<file path="src/rtl/orion_arb_pkg.sv">
// Shared types for the orion transmit arbiter: FSM state encoding and the
// ack watchdog counter width.
package orion_arb_pkg;

  typedef enum logic [1:0] {
    IDLE  = 2'd0,
    SETUP = 2'd1,
    WAIT  = 2'd2
  } orion_arb_state_e;

  localparam int ORION_ARB_TO_W = 16;

endpackage

</file>
<file path="src/rtl/orion_sync_bit.sv">
// Single-bit flop-chain synchronizer; STAGES flops, synchronous reset to 0.
module orion_sync_bit #(
  parameter int STAGES = 2
) (
  input  logic clk_i,
  input  logic rst_i,
  input  logic d_i,
  output logic q_o
);

  logic [STAGES-1:0] sync_q;

  always_ff @(posedge clk_i) begin
    if (rst_i) begin
      sync_q <= '0;
    end else begin
      sync_q <= {sync_q[STAGES-2:0], d_i};
    end
  end

  assign q_o = sync_q[STAGES-1];

endmodule

</file>
<file path="src/rtl/orion_tx_arbiter.sv">
// Round-robin arbiter driving one 2-phase bundled-data channel from NUM_REQ
// clocked requesters. Optional ack watchdog: ORION_TX_ARB_TIMEOUT_EN.
module orion_tx_arbiter
  import orion_arb_pkg::*;
#(
  parameter int NUM_REQ        = 4,
  parameter int WIDTH          = 8,
  parameter int SYNC_STAGES    = 2,
  parameter int TIMEOUT_CYCLES = 255
) (
  input  logic                       clock,
  input  logic                       reset,
  input  logic [NUM_REQ-1:0]         req_valid,
  output logic [NUM_REQ-1:0]         req_ready,
  input  logic [NUM_REQ*WIDTH-1:0]   req_data,
  output logic                       out_req,
  input  logic                       out_ack,
  output logic [WIDTH-1:0]           out_data,
  output logic [$clog2(NUM_REQ)-1:0] grant_id,
  output logic                       busy,
  output logic                       timeout_err,
  output orion_arb_state_e           dbg_state_o
);

  localparam int IDW = $clog2(NUM_REQ);

  // Handshake: a word transfers on a clock edge where req_valid[i] and
  // req_ready[i] are both high; req_ready is only ever asserted in IDLE.
  orion_arb_state_e state_q, state_d;
  logic             out_req_q, out_req_d;
  logic [WIDTH-1:0] data_q, data_d;
  logic [IDW-1:0]   grant_q, grant_d;
  logic [IDW-1:0]   last_q, last_d;
  logic [IDW-1:0]   winner;
  logic [WIDTH-1:0] winner_data;
  logic             ack_s;

  function automatic logic [IDW-1:0] rr_pick(input logic [NUM_REQ-1:0] valid,
                                             input logic [IDW-1:0]     last);
    logic [IDW-1:0] pick;
    logic [IDW-1:0] idx;
    logic           found;
    pick  = last;
    found = 1'b0;
    for (int k = 1; k <= NUM_REQ; k++) begin
      idx = IDW'((int'(last) + k) % NUM_REQ);
      if (!found && valid[idx]) begin
        pick  = idx;
        found = 1'b1;
      end
    end
    return pick;
  endfunction

  orion_sync_bit #(
    .STAGES(SYNC_STAGES)
  ) u_ack_sync (
    .clk_i(clock),
    .rst_i(reset),
    .d_i  (out_ack),
    .q_o  (ack_s)
  );

  assign winner = rr_pick(req_valid, last_q);

  always_comb begin
    winner_data = '0;
    for (int i = 0; i < NUM_REQ; i++) begin
      if (winner == IDW'(i)) begin
        winner_data = req_data[i*WIDTH +: WIDTH];
      end
    end
  end

  always_comb begin
    state_d   = state_q;
    out_req_d = out_req_q;
    data_d    = data_q;
    grant_d   = grant_q;
    last_d    = last_q;
    req_ready = '0;
    case (state_q)
      IDLE: begin
        if (|req_valid) begin
          req_ready[winner] = 1'b1;
          data_d            = winner_data;
          grant_d           = winner;
          last_d            = winner;
          state_d           = SETUP;
        end
      end
      SETUP: begin
        out_req_d = ~out_req_q;
        state_d   = WAIT;
      end
      WAIT: begin
        // Early acks seen in IDLE/SETUP are resolved here by phase compare.
        if (ack_s == out_req_q) begin
          state_d = IDLE;
        end
      end
      default: state_d = IDLE;
    endcase
  end

  always_ff @(posedge clock) begin
    if (reset) begin
      state_q   <= IDLE;
      out_req_q <= 1'b0;
      data_q    <= '0;
      grant_q   <= '0;
      last_q    <= IDW'(NUM_REQ - 1);
    end else begin
      state_q   <= state_d;
      out_req_q <= out_req_d;
      data_q    <= data_d;
      grant_q   <= grant_d;
      last_q    <= last_d;
    end
  end

`ifdef ORION_TX_ARB_TIMEOUT_EN
  localparam logic [ORION_ARB_TO_W-1:0] TO_LIMIT = ORION_ARB_TO_W'(TIMEOUT_CYCLES);

  logic [ORION_ARB_TO_W-1:0] to_cnt_q, to_cnt_d;
  logic                      to_err_q, to_err_d;

  // Counter saturates at the limit; the FSM keeps waiting for a late ack.
  always_comb begin
    to_cnt_d = to_cnt_q;
    to_err_d = to_err_q;
    if (state_q == SETUP) begin
      to_cnt_d = '0;
    end else if (state_q == WAIT && to_cnt_q != TO_LIMIT) begin
      to_cnt_d = to_cnt_q + 1'b1;
      if (to_cnt_d == TO_LIMIT) begin
        to_err_d = 1'b1;
      end
    end
  end

  always_ff @(posedge clock) begin
    if (reset) begin
      to_cnt_q <= '0;
      to_err_q <= 1'b0;
    end else begin
      to_cnt_q <= to_cnt_d;
      to_err_q <= to_err_d;
    end
  end

  assign timeout_err = to_err_q;
`else
  logic unused_timeout_cfg;
  assign unused_timeout_cfg = (TIMEOUT_CYCLES != 0);
  assign timeout_err        = 1'b0;
`endif

  assign out_req     = out_req_q;
  assign out_data    = data_q;
  assign grant_id    = grant_q;
  assign busy        = (state_q != IDLE);
  assign dbg_state_o = state_q;

endmodule

</file>
<file path="config.mk">
export PLATFORM = ihp-sg13g2
export DESIGN_NAME = orion_tx_arbiter
export DESIGN_NICKNAME = d
export VERILOG_FILES = /design/src/rtl/orion_arb_pkg.sv /design/src/rtl/orion_sync_bit.sv /design/src/rtl/orion_tx_arbiter.sv
export SDC_FILE = /design/constraint.sdc
export NUM_CORES = 1
export LEC_CHECK = 0
export BUFFER_PORTS_ARGS = -buffer_cell sg13g2_buf_2
export CORE_AREA = 24 24 92 95
export CTS_BUF_LIST = sg13g2_buf_4
export DETAILED_ROUTE_END_ITERATION = 16
export DIE_AREA = 0 0 116 119
export PLACE_DENSITY = 0.91
export SLEW_MARGIN = 20
export SYNTH_ARGS = -nofsm -noshare
export SYNTH_HDL_FRONTEND = slang
export SYNTH_SLANG_ARGS = --single-unit
</file>
<file path="constraint.sdc">
create_clock -name clock -period 3.4 [get_ports clock]
set_clock_uncertainty 0.2 [all_clocks]
set_input_delay 0.34 -clock clock [delete_from_list [all_inputs] [get_ports clock]]
set_output_delay 0.34 -clock clock [all_outputs]
set_load 0.05 [all_outputs]
</file>
==> flow_metrics.env <==
export IMPL_setup_tns_ps=0
export IMPL_syn_area_um2=2200
export IMPL_finalSetupViolations=0
export IMPL_fmaxAchievable_mhz=512
export IMPL_slew_limit_headroom=0.847
export IMPL_cts_tree="done"
export IMPL_p_seq_frac=0.504
export IMPL_layout_setup_ws_ps=1450
export IMPL_routed_via_density=5.52
export IMPL_ctsResizeCount=0
export IMPL_die_area_um2=13800
export IMPL_synth_comb_area_leader="simple AND/OR/NAND/NOR gates"
export IMPL_arrival_ps=1410
export IMPL_fp_dieW_um=116
export IMPL_post_route_period_util=0.574
export IMPL_switching_share=0.305
export IMPL_synth_cells=153
export IMPL_hold_buffers=0
export IMPL_clkTransAtPathRegs_ps=40
export IMPL_wl_metal3_mm=2.64
export IMPL_yosysWarnings=1
export IMPL_drv_cap=0
export IMPL_row_count=18
export IMPL_cts_root_buf="buf_4"
export IMPL_wl_metal4_um=140
export IMPL_synth_xor_area_frac=0.0132
export IMPL_first_global_vias=1384
export IMPL_hold_viol=0
export IMPL_post_cts_setup_buffers=0
export IMPL_synth_area_mux_share=0.00824
export IMPL_period_needed_ps=1950
export IMPL_post_drt_wl_per_cell_um=23.2
export IMPL_clkPwrFrac=0.161
export IMPL_timing_hold_ws_ps=63.0
export IMPL_grt_first_pass_wirelength_mm=8.48
export IMPL_synth_seq_area_share=0.378
export IMPL_placed_area_um2=2730
export IMPL_final_cell_mix="buf_2 (56), a21oi_1 (24), o21ai_1 (19), dfrbpq_1 (17), tiehi (17)"
export IMPL_cts_buffers=5
export IMPL_nets=270
export IMPL_routabilityCongestion=0.561
export IMPL_drive_gt1_frac=0.272
export IMPL_p_per_area_nw_per_um2=222
export IMPL_nWellTaps=0
export IMPL_drc=0
export IMPL_areaGrowthSynthToFinish_pct=28.3
export IMPL_combPwrFrac=0.335
export IMPL_p_int_mw=0.436
export IMPL_crit_chain="nand2b_2 > nand3_1 > a21oi_1 > buf_1 > nand2_1 > nor2_1 > buf_2"
export IMPL_power_leakage_nw=121
export IMPL_crit_fanout=8
export IMPL_io_buffers=56
export IMPL_cts_buffer_depth=2
export IMPL_ys_types=29
export IMPL_drt_metal2_wl_mm=2.61
export IMPL_grtUsageTotal=0.0556
export IMPL_synth_compound_area_frac=0.246
export IMPL_dp_slack_ps=1540
export IMPL_antenna_found_initial=0
export IMPL_slew_violations=0
export IMPL_hold_class="flop to flop"
export IMPL_fin_util=0.613
export IMPL_worstPathRequired_ps=2860
export IMPL_drt_initial_drc_count=87
export IMPL_tightest_slew_ps=385
export IMPL_grt_start_max_net_pins=9
export IMPL_core_um2=4600
export IMPL_syn_avg_cell_area_um2=14.4
export IMPL_crit_buf_inv=2
export IMPL_cts_sinks=17
export IMPL_via_count=1280
export IMPL_end_kind="output pin"
export IMPL_crit_family="simple AND/OR/NAND/NOR gates"
export IMPL_firstDrtPassIters=4
export IMPL_peakVddDrop_v=0.00250
export IMPL_yosys_register_bits=17
export IMPL_final_common_cell="buf_2"
export IMPL_drt_total_wl_mm=5.39
export IMPL_status="finished clean"
export IMPL_criticalPathCategory="flop to output pin"
export IMPL_r2r_slack_ps=1900
export IMPL_synthSimpleGateAreaFrac=0.247
export IMPL_startpoint_type="flop"
export IMPL_initial_core_util=0.478
export IMPL_instances_no_fill=232
export IMPL_drv_fanout=0
export IMPL_antenna_cells=0
export IMPL_dp_hpwl_mm=4.52
export IMPL_h_tree_depth=2
export IMPL_switchingPower_mw=0.191
export IMPL_io_pins=58
export IMPL_critPathMaxStageDelay_ps=240
export IMPL_final_area_um2=2820
export IMPL_insertion_delay_ps=180
export IMPL_grt_overflow_total=0
export IMPL_ant_nets=0
export IMPL_dp_cells=224
export IMPL_die_height_um=119
export IMPL_slowest_stage="dfrbpq_1"
export IMPL_power_total_mw=0.628
export IMPL_grt_setup_unrepaired="no"
## power by group through the flow
stage / clock network [mW] / logic, mW / registers [mW]
after global routing: 0.114 / 0.229 / 0.319
final: 0.101 / 0.210 / 0.316
after global placement: 0 / 0.208 / 0.319
after floorplan: 0 / 0.125 / 0.354
after detailed placement: 0 / 0.210 / 0.320
after CTS: 0.104 / 0.211 / 0.317
## cells in the mapped netlist (all sizes together)
cell	n	area share
nand3b	3	0.017
nor2	5	0.018
nor2b	5	0.021
inv	11	0.027
dfrbpq	17	0.38
and2	3	0.012
tiehi	1	0.0033
a21oi	24	0.099
a21o	3	0.017
mux2	1	0.0082
o21ai	19	0.078
or2	3	0.012
nor4	4	0.020
xor2	2	0.013
nand2	8	0.026
a22oi	1	0.0049
tielo	1	0.0033
and3	8	0.046
nand2b	10	0.044
a221oi	7	0.046
and4	2	0.013
nand3	2	0.0082
buf	11	0.074
nor3	2	0.0082
## path summary, 6_finish.rpt
check / startpoint / to / cells after the start
worst max-delay path: last_q[0] / req_ready[2] / 7
worst min register to register: u_ack_sync.sync_q[0] / u_ack_sync.sync_q[1] / 1
worst max register to register: last_q[0] / out_data[6] / 7
worst min-delay path: u_ack_sync.sync_q[0] / u_ack_sync.sync_q[1] / 1
## cell families (layout without fill, tap and decap cells)
| kind of cell | after synthesis | count (layout) |
|---|---|---|
| and+or+nand+nor | 55 | 55 |
| AOI/OAI and AO/OA | 54 | 54 |
| buffers and inverters | 22 | 85 |
| DFF | 17 | 17 |
| other | 2 | 18 |
| xor gates and xnor gates | 2 | 2 |
| muxes | 1 | 1 |
## worst reg2reg max path, stage delays in order (launching register included)
cell and delay (ps):
dfrbpq_1 240, nand2b_1 140, nand3b_1 180, buf_1 170
buf_1 130, and3_1 100, o21ai_1 110, a21oi_1 90
## layer usage
metal,track usage,share of wire
Metal5,0,0
Metal4,0,0.026
Metal3,0.0964,0.49
Metal2,0.130,0.48
## registers in the layout (all words and copies together), names as in the netlist
| signal | flops |
|---|---|
| grant_id | 2 |
| out_data | 8 |
| u_ack_sync.sync_q | 2 |
| last_q | 2 |
| out_req | 1 |
| dbg_state_o | 2 |
## layout make-up
cell class	count	area, µm²
tie cells	18	131
inverters	11	59.9
clock inverters	3	16.3
flip-flops and latches	17	833
fillers	275	1780
clock buffers	5	72.6
multi-input cells	112	1130
repair buffers	66	581
No activity file was read; power rests on OpenSTA's default activity.
